### src/rtl/mult_div_unit.sv
`default_nettype none
// ============================================================================
//  Module   : mult_div_unit
//  Purpose  : Multicycle signed multiply (radix-2 Booth) / divide (restoring)
//             producing HI/LO for mfhi/mflo.
//  Revision : 1.0  initial release
// ============================================================================
module mult_div_unit #(
  parameter int WIDTH = 32,
  parameter int CNT_W = 5
) (
  input  logic             clk,
  input  logic             reset,
  input  logic             start_mult,
  input  logic             start_div,
  input  logic [WIDTH-1:0] a_in,
  input  logic [WIDTH-1:0] b_in,
  output logic [WIDTH-1:0] hi_out,
  output logic [WIDTH-1:0] lo_out,
  output logic             busy,
  output logic             done,
  output logic             div_zero
);

  typedef enum logic [1:0] {
    S_IDLE = 2'd0,
    S_MULT = 2'd1,
    S_DIV  = 2'd2,
    S_DONE = 2'd3
  } state_t;

  localparam logic [CNT_W-1:0] c_cnt_last = CNT_W'(WIDTH - 1);

  state_t             r_state;
  state_t             w_state_nxt;
  logic [CNT_W-1:0]   r_cnt;
  // r_acc: Booth accumulator (sign-extended) in MULT, partial remainder in DIV.
  // r_q:   multiplier shifting out in MULT, dividend shifting out / quotient in in DIV.
  // r_m:   multiplicand in MULT, divisor magnitude in DIV.
  logic [WIDTH:0]     r_acc;
  logic [WIDTH-1:0]   r_q;
  logic [WIDTH-1:0]   r_m;
  logic               r_qm1;
  logic               r_neg_q;
  logic               r_neg_r;
  logic               r_div_zero;

  logic [WIDTH-1:0]   w_a_mag;
  logic [WIDTH-1:0]   w_b_mag;
  logic [WIDTH:0]     w_m_ext;
  logic [WIDTH:0]     w_booth_sum;
  logic [WIDTH:0]     w_booth_acc;
  logic [WIDTH-1:0]   w_booth_q;
  logic [WIDTH:0]     w_div_shl;
  logic [WIDTH:0]     w_div_diff;
  logic               w_div_ge;
  logic [WIDTH:0]     w_div_rem;
  logic [WIDTH-1:0]   w_div_quot;

  // Two's-complement negation read back as unsigned keeps the most negative value exact.
  assign w_a_mag = a_in[WIDTH-1] ? (~a_in + WIDTH'(1)) : a_in;
  assign w_b_mag = b_in[WIDTH-1] ? (~b_in + WIDTH'(1)) : b_in;

  always_comb begin
    w_m_ext = {r_m[WIDTH-1], r_m};
    case ({r_q[0], r_qm1})
      2'b01:   w_booth_sum = r_acc + w_m_ext;
      2'b10:   w_booth_sum = r_acc - w_m_ext;
      default: w_booth_sum = r_acc;
    endcase
    w_booth_acc = {w_booth_sum[WIDTH], w_booth_sum[WIDTH:1]};
    w_booth_q   = {w_booth_sum[0], r_q[WIDTH-1:1]};
  end

  always_comb begin
    w_div_shl  = {r_acc[WIDTH-1:0], r_q[WIDTH-1]};
    w_div_diff = w_div_shl - {1'b0, r_m};
    w_div_ge   = ~w_div_diff[WIDTH];
    w_div_rem  = w_div_ge ? w_div_diff : w_div_shl;
    w_div_quot = {r_q[WIDTH-2:0], w_div_ge};
  end

  always_ff @(posedge clk or posedge reset) begin
    if (reset) r_state <= S_IDLE;
    else       r_state <= w_state_nxt;
  end

  always_comb begin
    w_state_nxt = r_state;
    busy        = (r_state != S_IDLE);
    done        = (r_state == S_DONE);
    div_zero    = r_div_zero;
    case (r_state)
      S_IDLE: begin
        if (start_mult)                    w_state_nxt = S_MULT;
        else if (start_div && b_in != '0)  w_state_nxt = S_DIV;
        else if (start_div)                w_state_nxt = S_DONE;
      end
      S_MULT:  if (r_cnt == c_cnt_last) w_state_nxt = S_DONE;
      S_DIV:   if (r_cnt == c_cnt_last) w_state_nxt = S_DONE;
      default: w_state_nxt = S_IDLE;
    endcase
  end

  always_ff @(posedge clk or posedge reset) begin
    if (reset) begin
      r_cnt      <= '0;
      r_acc      <= '0;
      r_q        <= '0;
      r_m        <= '0;
      r_qm1      <= 1'b0;
      r_neg_q    <= 1'b0;
      r_neg_r    <= 1'b0;
      r_div_zero <= 1'b0;
      hi_out     <= '0;
      lo_out     <= '0;
    end else begin
      case (r_state)
        S_IDLE: begin
          if (start_mult) begin
            r_cnt <= '0;
            r_acc <= '0;
            r_q   <= b_in;
            r_m   <= a_in;
            r_qm1 <= 1'b0;
          end else if (start_div && b_in != '0) begin
            r_cnt   <= '0;
            r_acc   <= '0;
            r_q     <= w_a_mag;
            r_m     <= w_b_mag;
            r_neg_q <= a_in[WIDTH-1] ^ b_in[WIDTH-1];
            r_neg_r <= a_in[WIDTH-1];
          end else if (start_div) begin
            r_div_zero <= 1'b1;
          end
        end
        S_MULT: begin
          r_cnt <= r_cnt + CNT_W'(1);
          r_acc <= w_booth_acc;
          r_q   <= w_booth_q;
          r_qm1 <= r_q[0];
          if (r_cnt == c_cnt_last) begin
            hi_out <= w_booth_acc[WIDTH-1:0];
            lo_out <= w_booth_q;
          end
        end
        S_DIV: begin
          r_cnt <= r_cnt + CNT_W'(1);
          r_acc <= w_div_rem;
          r_q   <= w_div_quot;
          if (r_cnt == c_cnt_last) begin
            lo_out <= r_neg_q ? (~w_div_quot + WIDTH'(1)) : w_div_quot;
            hi_out <= r_neg_r ? (~w_div_rem[WIDTH-1:0] + WIDTH'(1)) : w_div_rem[WIDTH-1:0];
          end
        end
        default: r_div_zero <= 1'b0;
      endcase
    end
  end

endmodule
`default_nettype wire

### config.mk
export PLATFORM = ihp-sg13g2
export DESIGN_NAME = mult_div_unit
export DESIGN_NICKNAME = d
export VERILOG_FILES = /design/src/rtl/mult_div_unit.sv
export SDC_FILE = /design/constraint.sdc
export NUM_CORES = 1
export LEC_CHECK = 0
export BUFFER_PORTS_ARGS = -buffer_cell sg13g2_buf_2
export CAP_MARGIN = 15
export CORE_ASPECT_RATIO = 0.9
export CORE_MARGIN = 18
export CORE_UTILIZATION = 37
export DETAILED_ROUTE_END_ITERATION = 7
export MAX_ROUTING_LAYER = Metal4
export PLACE_DENSITY_LB_ADDON = 0.15
export SLEW_MARGIN = 40
export SYNTH_ARGS = -nofsm -noshare
export SYNTH_HDL_FRONTEND = slang
export SYNTH_SLANG_ARGS = --single-unit
### constraint.sdc
create_clock -name clk -period 12.05 [get_ports clk]
set_input_delay 3.0125 -clock clk [delete_from_list [all_inputs] [get_ports clk]]
set_output_delay 3.0125 -clock clk [all_outputs]
set_load 0.1 [all_outputs]
### Word-level counts from Yosys, hierarchy flattened

Cells that the tools add are included.

| storage, ports and cells | value |
|---|---|
| bits of input ports | 68 |
| bits in registers | 172 |
| output and inout bits | 67 |

| operators by class | value |
|---|---|
| add/subtract/negate cells | 8 |
| bitwise gates (word level) | 8 |
| mux-type cells | 34 |
| reductions and logical operators | 18 |
| equality and inequality tests | 15 |

Operator list:

| kind | number |
|---|---|
| $mux W32 | 12 |
| $add A32 B1 Y32 const B | 4 |
| $not A32 Y32 | 4 |
| $pmux W32 S2 | 2 |
| $mux W33 | 3 |
| $pmux W33 S3 | 1 |
| $pmux W32 S3 | 1 |
| $pmux W33 S2 | 1 |
| $add A33 B33 Y33 | 1 |
| $sub A33 B32 Y33 | 1 |
| $sub A33 B33 Y33 | 1 |
| $reduce_bool A32 Y1 | 1 |
| $ne A2 B2 Y1 const B | 6 |
| $mux W5 | 2 |
| $pmux W5 S2 | 1 |
| $reduce_and A2 Y1 | 5 |
| $reduce_bool A2 Y1 | 5 |
| $mux W2 | 4 |
| $eq A2 B2 Y1 const B | 3 |
| $reduce_and A3 Y1 | 2 |
| $add A5 B1 Y5 const B | 1 |
| $eq A5 B5 Y1 const B | 1 |
| $eq A2 B1 Y1 const B | 2 |
| $mux W1 | 4 |
| 12 further kinds | 15 |

### Depth between registers and ports, before layout

Gate-level depths: netlist (run 1).

| depth | value |
|---|---|
| depth after elaboration | 7 |
| depth in mapped cells | 34 |

### Least setup slack after synthesis (run 1)

OpenSTA, ideal clock, no wires.

| timing path | value |
|---|---|
| kind | input -> register |
| from | input b_in[1] |
| to | register r_cnt[3] |
| stages | 30 |
| data required time | 11.924 ns |
| setup time | 0.126 ns |
| arrival time | 6.089 ns |
| path slack | 5.835 ns |
| cells stage by stage | buf_4 nor4_1 nand2b_1 or4_1 buf_1 nor3_1 nand2b_2 or3_1 buf_1 or3_1 buf_1 nor3_1 nand2b_1 nor3_1 nand2b_1 nor3_1 nand2b_1 nor3_1 nand2b_1 nor3_1 nand2b_1 o21ai_1 buf_2 and2_1 buf_2 nor2_1 buf_4 nand4_1 xor2_1 nor2_1 |

| between the ends | value |
|---|---|
| word-level cells in the longest chain between the ends | 4 |

Ends and longest elaborated chain:

| what | line | source |
|---|---|---|
| start, declared | 17 | `input logic [WIDTH-1:0] b_in,` |
| $reduce_bool A32 Y1 | 126 | `end else if (start_div && b_in != '0) begin` |
| $logic_and A1 B1 Y1 | 126 |  |
| $ne A3 B3 Y1 (no line) | - |  |
| $reduce_and A2 Y1 (no line) | - |  |
| end signal, assigned | 138 | `r_cnt <= r_cnt + CNT_W'(1);` |
| end signal, assigned | 148 | `r_cnt <= r_cnt + CNT_W'(1);` |
| end, declared | 36 | `logic [CNT_W-1:0] r_cnt;` |

Every way passes these cells.
A chain may end at the register's enable or synchronous reset.

### Final worst setup path (run 1)

| timing path | value |
|---|---|
| from | input b_in[0] |
| to | register r_acc[19] |

| between the ends | value |
|---|---|
| word-level cells in the longest chain between the ends | 4 |

Ends and longest elaborated chain:

| what | line | source |
|---|---|---|
| $reduce_bool A32 Y1 | 126 |  |
| $logic_and A1 B1 Y1 | 126 |  |
| $ne A3 B3 Y1 (no line) | - |  |
| $reduce_and A2 Y1 (no line) | - |  |
| end signal, assigned | 139 | `r_acc <= w_booth_acc;` |
| end signal, assigned | 149 | `r_acc <= w_div_rem;` |
| end, declared | 40 | `logic [WIDTH:0] r_acc;` |

Every way passes these cells.

==> metrics.md, run 1 <==
| Metric | Value |
|---|---|
| Status | finished with violations |
| Failing checks | fanout limit |
| Leakage Power | 3314 nW |
| Hold-fix buffers, CTS | 0 |
| Top_reg_cell synth | dfrbpq_1 |
| Top cells by area, synth | dfrbpq_1 (27%), o21ai_1 (9.9%), xnor2_1 (7.6%), nor2_1 (6.7%), a21oi_1 (6.7%) |
| Fin Hold WS | 0.2770 ns |
| RR Endpoint | hi_out[31] |
| Layout Skew | 0.01545 ns |
| First-pass GRT wire length | 127900 um |
| Post-synthesis sequential area ratio | 26.67% |
| Cell mode on critical path | nand2b_1 |
| DR vias | 17.66k |
| H-Tree Depth | 5 |
| Clock sink count | 172 |
| Cells after Synth | 2594 |
| Peak supply drop | 0.005787 V |
| Yosys cell types | 34 |
| Final Cycle Share | 57.93% |
| Max Root-Sink Buffers | 3 |
| Initial DRC Count | 875 |
| Share of cells above drive strength 1 | 7.458% |
| Die Span X | 344.0 um |
| Initial Util | 37.21% |
| Well Taps | 0 |
| Crit path time final | 6.981 ns |
| Post-DP HPWL | 71450 um |
| Fin. Hold Viols | 0 |
| Clock Latency Late Sink | 0.31 ns |
| Wirelength per Cell | 31.89 um |
| Hold crit path type | reg -> reg |
| Drt pass-1 iters | 5 |
| Die area | 107700 um2 |
| I/O Pins | 135 |
| Crit-path max FO | 8 |
| Grt ovf | 0 |
| Critical Path Start Type | input port |
| CP Data Required Time | 12.24 ns |
| Crit path DAT | 7.17 ns |
| Crit path from | b_in[0] |
| Worst R2R Path Depth | 24 |
| Largest net degree at the start of global routing | 17 |
| CTS root buffer | buf_16 |
| Post-Syn Area | 31590 um2 |
| CP max stage cell | nand2_1 |
| Reg clk slew, reported paths | 0.02 ns |
| # fillers | 5592 |
| DRC | 0 |
| FF+latch area | 8426 um2 |
| Slew Viols, Final | 0 |
| Diodes inserted | 0 |
| Synthesis-stage register bit count | 172 |
| Area grow syn2layout | 7.770% |
| TritonCTS clock tree | done |
| Layout Nets | 2753 |
| Initial antenna violation count | 0 |
| RR Startpoint | r_m[1] |
| Area leader, netlist | dfrbpq_1 |
| RSZ-0062 raised after global routing | no |
| Setup crit end kind | flop |
| Cells resized by post-CTS repair | 0 |
| Core Rows | 73 |
| Total track usage | 14.12% |
| Worst-Margin Slew | 0.6788 ns |
| Syn Area/Cell | 12.18 um2 |
| Die H | 313.2 um |
| Setup Buffers After CTS | 0 |
| Setup TNS | 0 ns |
| Number of max-cap violations | 0 |
| Final wirelength | 85930 um |
| Ys Warns | 1 |
| Post-DRT Antenna Nets | 0 |
| Critical path class | in -> reg |
| Slowest cell delay on critical path | 0.35 ns |
| Post-DR vias/cell | 6.553 |
| Pwr Density | 160.1 nW/um2 |
| Placeable Area | 84900 um2 |
| Reg2reg setup slack | 6.24 ns |
| Yosys top cell area share | 26.67% |
| CP Capture Point | r_acc[19] |
| Max-fanout violation count | 1 |
| Slew HR | 72.93% |
| Multi-input logic area | 19860 um2 |
| PortBufs | 134 |
| Fmax | 143.3 MHz |
| Setup violators final | 0 |
| Post-synthesis net count | 2662 |
| Vias in the first global route | 17.93k |
| RePlAce Congestion | 0.6730 |
| Num CTS Buffers | 49 |
[flip-flops by register name, summed over array words and instances, names as in the netlist]
signal    flops
r_state       2
r_neg_r       1
r_q          32
div_zero      1
r_neg_q       1
r_acc        33
r_cnt         5
r_qm1         1
r_m          32
lo_out       32
hi_out       32
[metrics by stage]
step / worst slack (ns) / cell area [um2] / cells / utilization (%) / total power, mW
after floorplan: 5.835 / 31590 / 2594 / - / 3.886
after global placement: 5.031 / 31760 / 2634 / 37.41 / 4.554
after detailed placement: 4.888 / 31760 / 2634 / 37.41 / 4.591
after CTS: 5.237 / 34050 / 2695 / 40.10 / 5.426
after global routing: 4.744 / 34050 / 2695 / 40.10 / 5.826
final: 5.069 / 34050 / 2695 / 40.10 / 5.451
[per-layer routing]
metal | routed length (um) | global-route usage (%)
Metal5 | 0 | -
Metal4 | 1745 | 0.03904
Metal3 | 45560 | 19.85
Metal2 | 38630 | 21.07
[critical path: cells and delay by family]
family | cells | cell delay, ns
buf+inv | 3 | 0.55
simple gates | 21 | 3.29
compound gates | 1 | 0.29
[layout make-up]
class | instances | share of cell area (%)
Clock buffer | 49 | 6.528
Clock inverter | 12 | 0.1918
Inverter | 87 | 1.391
Multi-Input combinational cell | 1995 | 58.33
Sequential cell | 172 | 24.75
Timing Repair Buffer | 380 | 8.814
[Yosys cell counts, types with 6 or more instances]
library cell    n
a21o_1         30
a21oi_1       232
a221oi_1       37
a22oi_1        81
and2_1         24
and3_1         11
buf_1         268
buf_2          42
buf_4          22
buf_8           8
dfrbpq_1      172
inv_1          87
mux2_1         46
nand2_1       274
nand2b_1       46
nand3_1        70
nand3b_1       16
nand4_1        24
nor2_1        292
nor2b_1        37
nor3_1         62
nor4_1         18
nor4_2          6
o21ai_1       343
or2_1          35
or3_1          18
or4_1          14
xnor2_1       165
xor2_1         97
[worst min path at each step]
stage                           from          to  slack [ns]  cells after the start
final                     hi_out[26]  hi_out[26]        0.28                      2
after global routing      hi_out[25]  hi_out[25]        0.29                      2
after CTS                 hi_out[25]  hi_out[25]        0.28                      2
after detailed placement  hi_out[25]  hi_out[25]        0.28                      2
after global placement     lo_out[1]   lo_out[1]        0.27                      2
after floorplan             r_cnt[3]    r_cnt[3]        0.31                      2
[report_power, final]
group	internal, mW	switching, mW
logic	1.15	2.07
registers	1.16	0.245
clock network	0.592	0.233
total	2.90	2.55
[kinds of logic after synthesis]
logic type / count (synthesis) / share of synthesized area [%]
flops: 172 / 26.67
simple gates: 960 / 25.79
mux: 46 / 2.642
xor+xnor: 262 / 12.04
compound gates: 727 / 22.39
buf+inv: 427 / 10.47
[layout by cell type, fill, tap and decap left out, drive strengths merged, types with 14 or more instances in the layout]
| master | count |
|---|---|
| nor2b | 37 |
| nand3 | 70 |
| buf | 429 |
| a221oi | 37 |
| nand2 | 276 |
| nand3b | 16 |
| a21o | 30 |
| o21ai | 343 |
| a22oi | 81 |
| or3 | 18 |
| xor2 | 97 |
| dfrbpq | 172 |
| nand2b | 47 |
| nand4 | 24 |
| and2 | 24 |
| nor2 | 292 |
| a21oi | 236 |
| inv | 99 |
| or2 | 35 |
| or4 | 14 |
| xnor2 | 165 |
| nor3 | 67 |
| mux2 | 46 |
| nor4 | 24 |
No activity file was read; power rests on OpenSTA's default activity.
==> run 2, diff against run 1 <==
- clock period: 12.05 -> 6.25 ns (I/O delays scaled with it)
==> run 2 against run 1 <==
Net effect: the flow still finishes with violations (fanout limit); final cell count grew 0.41%; non-clock buffer count grew 11; setup slack got worse by 4.2 ns; register-to-register slack worse by 5.4 ns; critical path type is now reg -> reg; wire length shrank 0.41%; hold slack about the same; highest routed layer unchanged; critical endpoint is now hi_out[31]; largest power group unchanged; sequential power is 94% higher; clock skew shrank 0.0053 ns.
==> metrics.md, run 2 (synthesis gave the netlist of run 1 again) <==
| Metric | Value |
|---|---|
| FF+latch area | 8426 um2 (unchanged) |
| Leakage Power | 3317 nW (about the same) |
| First-pass GRT wire length | 128700 um (+0.64%) |
| Most frequent cells in the layout | o21ai_1 (343), nor2_1 (292), nand2_1 (274), buf_1 (254), a21oi_1 (232) |
| Failing checks | fanout limit |
| Setup violators final | 0 (unchanged) |
| Placeable Area | 84900 um2 (unchanged) |
| Total track usage | 14.18% (+0.060 points) |
| Number of max-cap violations | 0 (unchanged) |
| Metal4 usage | 0.2069% (+0.17 points) |
| CP Data Required Time | 6.44 ns (-5.80 ns) |
| RR Startpoint | r_m[2] |
| Die area | 107700 um2 (unchanged) |
| Drt pass-1 iters | 4 (-1) |
| Clock power frac | 15.1% (about the same) |
| Num CTS Buffers | 49 (unchanged) |
| Initial Util | 37.21% (unchanged) |
| Cells resized by post-CTS repair | 0 (unchanged) |
| Status | finished with violations |
| Pwr Density | 308.5 nW/um2 (+93%) |
| Setup TNS | 0 ns (unchanged) |
| Worst-Margin Slew | 0.7390 ns (+0.06022 ns) |
| Slew HR | 70.53% (-2.4 points) |
| Reg2reg setup slack | 0.85 ns (-5.39 ns) |
| Place WS | 0.7807 ns (-4.107 ns) |
| Most Crowded Layer GR | Metal2 |
| DP Cell Count | 2645 (+0.42%) |
| TritonCTS clock tree | done |
| Layout Nets | 2764 (+0.40%) |
| Cell internal pwr | 5.597 mW (+93%) |
| Max Root-Sink Buffers | 3 (unchanged) |
| Setup Buffers After CTS | 0 (unchanged) |
| RePlAce Congestion | 0.6721 (-0.13%) |
| PortBufs | 134 (unchanged) |
| Wirelength per Cell | 31.63 um (-0.82%) |
| Final Cycle Share | 86.39% |
| Vias in the first global route | 18.38k (+2.5%) |
| CP bufs+invs | 2 (-1) |
| Hold-fix buffers, CTS | 0 (unchanged) |
| DRC | 0 (unchanged) |
| Post-DR vias/cell | 6.583 (+0.47%) |
| GRT Metal2 Usage | 20.64% (-0.42 points) |
| Crit path time final | 5.399 ns |
| Initial DRC Count | 856 (-2.2%) |
| Flop pwr share | 25.7% (about the same) |
| Post-DP HPWL | 71220 um (-0.33%) |
| Hold endpoint | hi_out[19] |
| Area grow syn2layout | 8.040% |
| Peak supply drop | 0.008033 V (+39%) |
| Most flop-heavy register | r_acc |
| Logic pwr share | 59.2% (about the same) |
| Multi-input logic area | 19860 um2 (unchanged) |
| Well Taps | 0 (unchanged) |
| Post-DRT Antenna Nets | 0 (unchanged) |
| Fin. Hold Viols | 0 (unchanged) |
| Fmax | 185.2 MHz |
| Critical path class | reg -> reg |
| H-Tree Depth | 5 (unchanged) |
| Reg clk slew, reported paths | 0.02 ns (about the same) |
| Clock sink count | 172 (unchanged) |
| Setup crit end kind | flop |
| Metal3 Use GR | 20.21% (+0.36 points) |
| Initial antenna violation count | 0 (unchanged) |
| Sw Share | 46.82% (+0.051 points) |
| CP top delay family | simple AND/OR/NAND/NOR gates |
| Diodes inserted | 0 (unchanged) |
| Crit path DAT | 5.59 ns (-1.58 ns) |
| Share of cells above drive strength 1 | 7.539% (+0.081 points) |
| Psw | 4.931 mW (+93%) |
| Largest net degree at the start of global routing | 17 (unchanged) |
| CP max stage cell | nor3_1 |
| Clock Latency Late Sink | 0.31 ns (about the same) |
| Layout Skew | 0.01013 ns (-0.005324 ns) |
| DR vias | 17.81k (+0.88%) |
| Crit path from | r_m[2] |
| Commonest non-fill, non-tap cell in the layout | o21ai_1 |
| Slew Viols, Final | 0 (unchanged) |
| Cell Count, Final, Fillers Out | 2706 (+0.41%) |
| Grt ovf | 0 (unchanged) |
| Die H | 313.2 um (unchanged) |
| Max FFs per register | 33 (unchanged) |
| Crit-path max FO | 8 (unchanged) |
| CTS root buffer | buf_16 |
| Design area | 34130 um2 (+0.25%) |
| RSZ-0062 raised after global routing | no |
| Fin Hold WS | 0.2771 ns (+0.00001700 ns) |
| RR Endpoint | hi_out[31] |
| Die Span X | 344.0 um (unchanged) |
| # fillers | 5586 (-0.11%) |
| I/O Pins | 135 (unchanged) |
| Hold crit path type | reg -> reg |
| Slowest cell delay on critical path | 0.57 ns (+0.22 ns) |
| Final wirelength | 85580 um (-0.41%) |
| Critical Path Start Type | flop |
| Core Rows | 73 (unchanged) |
| Worst R2R Path Depth | 24 (unchanged) |
| DP Area | 31840 um2 (+0.27%) |
| Max-fanout violation count | 1 (unchanged) |
| Hold Path Stages | 2 (unchanged) |
| Hold_sp | hi_out[19] |
| Worst setup margin | 0.8508 ns (-4.219 ns) |
| Crit path cell chain | buf_1 > nor3_1 > nand2_1 > mux2_1 > a221oi_1 > a21o_1 > a221oi_1 > a21oi_2 > o21ai_1 > nand4_1 > buf_1 > o21ai_1 > xor2_1 > a21oi_1 > nand4_1 > nand4_1 > o21ai_1 > nor3_1 > nor3_2 > mux2_1 > nor3_1 > nand3_1 > or4_1 > and3_1 |
[run 2: cell count changes in the layout (fill, tap and decap cells not counted)]
cell / previous run / this run
buf_1: 246 / 254
buf_2: 134 / 137
[run 2: worst max-delay path by stage]
stage | to | cells past startpoint | slack [ns]
2_1_floorplan | r_cnt[3] | 30 | 1.48
3_3_place_gp | r_cnt[3] | 25 | 0.85
3_5_place_dp | r_cnt[3] | 25 | 0.78
4_1_cts | hi_out[31] | 24 | 1.02
5_1_grt | hi_out[31] | 26 | 0.46
6_report | hi_out[31] | 24 | 0.85
[run 2: area by class of cell]
class	instances	share of cell area [%]
clock inverters	12	0.1914
repair buffers	391	9.042
inverters	87	1.387
flip-flops and latches	172	24.69
clock buffers	49	6.512
multi-input cells	1995	58.18
[run 2: per-layer routing]
layer	vias to the layer above	routed length, um	part of all wire, %
Metal3	362	46000	54
Metal2	8408	37290	44
Metal4	0	2289	2.7
Metal1	9044	-	-
Metal5	-	0	0
[run 2: per-stage QoR]
stage	power (mW)	utilization, %
CTS	10.47	40.20
finish	10.53	40.20
detailed placement	8.866	37.51
global placement	8.810	37.51
floorplan	7.491	-
global route	11.27	40.20
[run 2: worst min-delay path: stages (launching register included)]
cell,delay [ns]
dfrbpq_1,0.17
nand2_1,0.04
o21ai_1,0.04
[run 2: power groups by stage]
stage	clock network (mW)	logic [mW]	registers, mW
final	1.59	6.23	2.71
after global routing	1.66	6.84	2.77
after CTS	1.60	6.16	2.71
after detailed placement	0	6.15	2.71
after global placement	0	6.10	2.71
after floorplan	0	4.63	2.86
==> run 3, diff against run 2 <==
==> constraint.sdc (replaced) <==
create_clock -name clk -period 6.25 [get_ports clk]
set_input_delay 1.25 -clock clk [delete_from_list [all_inputs] [get_ports clk]]
set_output_delay 1.25 -clock clk [all_outputs]
set_load 0.1 [all_outputs]
==> run 3 against run 2 <==
Net effect: the flow still finishes with violations (fanout limit); global-route usage rose by 0.21 points; sequential power about the same; via count is 0.84% higher.
==> metrics.md, run 3 (synthesis gave the netlist of run 1 again) <==
| Metric | Value |
|---|---|
| Post-DR vias/cell | 6.636 (+0.80%) |
| CTS root buffer | buf_16 |
| CP bufs+invs | 2 (unchanged) |
| Setup Buffers After CTS | 0 (unchanged) |
| Largest net degree at the start of global routing | 17 (unchanged) |
| Initial Util | 37.21% (unchanged) |
| Max Root-Sink Buffers | 3 (unchanged) |
| Crit path time final | 5.207 ns (-0.1920 ns) |
| Grt ovf | 0 (unchanged) |
| Critical Path Start Type | flop |
| Die area | 107700 um2 (unchanged) |
| Slowest cell delay on critical path | 0.56 ns (about the same) |
| Die H | 313.2 um (unchanged) |
| Final Cycle Share | 83.31% (-3.1 points) |
| Post-DRT Antenna Nets | 0 (unchanged) |
| I/O Pins | 135 (unchanged) |
| CP top delay family | simple AND/OR/NAND/NOR gates |
| Critical path class | reg -> reg |
| DP Cell Count | 2646 (+0.038%) |
| Fmax | 192.0 MHz (+3.7%) |
| TritonCTS clock tree | done |
| WL Metal3 | 46650 um (+1.4%) |
| Area grow syn2layout | 8.046% (about the same) |
| RSZ-0062 raised after global routing | no |
| Layout Nets | 2765 (+0.036%) |
| Num CTS Buffers | 49 (unchanged) |
| Setup crit end kind | flop |
| Most frequent cells in the layout | o21ai_1 (343), nor2_1 (292), nand2_1 (274), buf_1 (258), a21oi_1 (232) |
| Most flop-heavy register | r_acc |
| Max-fanout violation count | 1 (unchanged) |
| Crit-path max FO | 8 (unchanged) |
| Status | finished with violations |
| Place WS | 0.9211 ns (+0.1404 ns) |
| Fin. Hold Viols | 0 (unchanged) |
| Clock Latency Late Sink | 0.32 ns (about the same) |
| Cell Count, Final, Fillers Out | 2707 (+0.037%) |
| First-pass GRT wire length | 129900 um (+0.91%) |
| Max FFs per register | 33 (unchanged) |
| Setup TNS | 0 ns (unchanged) |
| Slew Viols, Final | 0 (unchanged) |
| H-Tree Depth | 5 (unchanged) |
| Die Span X | 344.0 um (unchanged) |
| Slew HR | 72.96% (+2.4 points) |
| Placeable Area | 84900 um2 (unchanged) |
| Failing checks | fanout limit |
| Diodes inserted | 0 (unchanged) |
| Wirelength per Cell | 32.29 um (+2.1%) |
| Peak supply drop | 0.01849 V (+130%) |
| Share of cells above drive strength 1 | 7.425% (-0.11 points) |
| Commonest non-fill, non-tap cell in the layout | o21ai_1 |
| Pwr Density | 309.2 nW/um2 (+0.23%) |
| DR vias | 17.96k (+0.84%) |
| Initial antenna violation count | 0 (unchanged) |
| Clock sink count | 172 (unchanged) |
| Cells resized by post-CTS repair | 0 (unchanged) |
| Hold-fix buffers, CTS | 0 (unchanged) |
| Crit path DAT | 5.40 ns (-0.19 ns) |
| Setup violators final | 0 (unchanged) |
| Metal4 WL | 2280 um (-0.39%) |
| Hold crit path type | reg -> reg |
| Core Rows | 73 (unchanged) |
| Number of max-cap violations | 0 (unchanged) |
| Total track usage | 14.38% (+0.21 points) |
| Worst-Margin Slew | 0.6781 ns (-0.06093 ns) |
| PortBufs | 134 (unchanged) |
| Well Taps | 0 (unchanged) |
| Vias in the first global route | 18.41k (+0.14%) |
| CP Data Required Time | 6.45 ns (about the same) |
| Fin Hold WS | 0.2766 ns (-0.0004390 ns) |
| Post-DP HPWL | 72380 um (+1.6%) |
| Drt pass-1 iters | 4 (unchanged) |
| DRC | 0 (unchanged) |
| Initial DRC Count | 996 (+16%) |
| Leakage Power | 3318 nW (about the same) |
| RePlAce Congestion | 0.6800 (+1.2%) |
| Reg clk slew, reported paths | 0.02 ns (about the same) |
| Layout Skew | 0.01683 ns (+0.006707 ns) |
| CP max stage cell | nor3_1 |
| Worst setup margin | 1.043 ns (+0.1920 ns) |
| Metal2 Wirelength | 38460 um (+3.2%) |
| Final wirelength | 87400 um (+2.1%) |
run 3: cell count changes in the layout (fill, tap and decap cells not counted):
cell,change
buf_1,+4
buf_2,-3
run 3: path summary, 6_finish.rpt:
check	start	depth (start not counted)	slack [ns]	to
max in group asynchronous	reset	7	3.62	r_m[11]
max	r_m[1]	25	1.04	hi_out[31]
max reg2reg	r_m[1]	25	1.04	hi_out[31]
min reg2reg	lo_out[4]	2	0.28	lo_out[4]
min	lo_out[4]	2	0.28	lo_out[4]
min in group asynchronous	reset	2	1.29	lo_out[20]
run 3: layout make-up:
type | instances | area [um2]
timing repair buffer | 392 | 3088
sequential | 172 | 8426
inverter | 87 | 473.6
clock inverter | 12 | 65.32
clock buffer | 49 | 2223
multi-input combinational | 1995 | 19860
fill | 5549 | 50770
run 3: power by group:
group	switching (mW)	total, mW	internal, mW
sequential	0.474	2.71	2.23
clock	0.447	1.59	1.14
combinational	4.04	6.26	2.22
total	4.96	10.6	5.59
run 3: metrics by stage:
step           power (mW)  utilization [%]  instance area, um2
2_1_floorplan       7.491                -               31590
3_3_place_gp        8.840            37.51               31850
3_5_place_dp        8.881            37.51               31850
4_1_cts             10.49            40.20               34130
5_1_grt             11.28            40.20               34130
6_report            10.56            40.20               34130
run 3: worst register-to-register path, stage by stage (launching register included):
cell	delay [ns]
dfrbpq_1	0.19
buf_1	0.14
nor3_1	0.56
nor2_1	0.15
or3_1	0.16
and4_1	0.09
a221oi_1	0.48
a21o_1	0.27
a22oi_1	0.19
a21o_1	0.21
nand3_1	0.09
nand4_1	0.09
buf_1	0.19
o21ai_1	0.15
xor2_1	0.23
a21oi_1	0.13
nand4_1	0.07
nand4_1	0.28
o21ai_1	0.26
nor3_1	0.13
nor3_2	0.22
mux2_1	0.21
nor3_1	0.09
nand3_1	0.19
or4_1	0.23
and3_1	0.08
run 3: routing by layer:
layer,GRT usage [%],share of wire (%)
Metal5,-,0
Metal3,20.40,53
Metal4,0.2147,2.6
Metal2,21.07,44
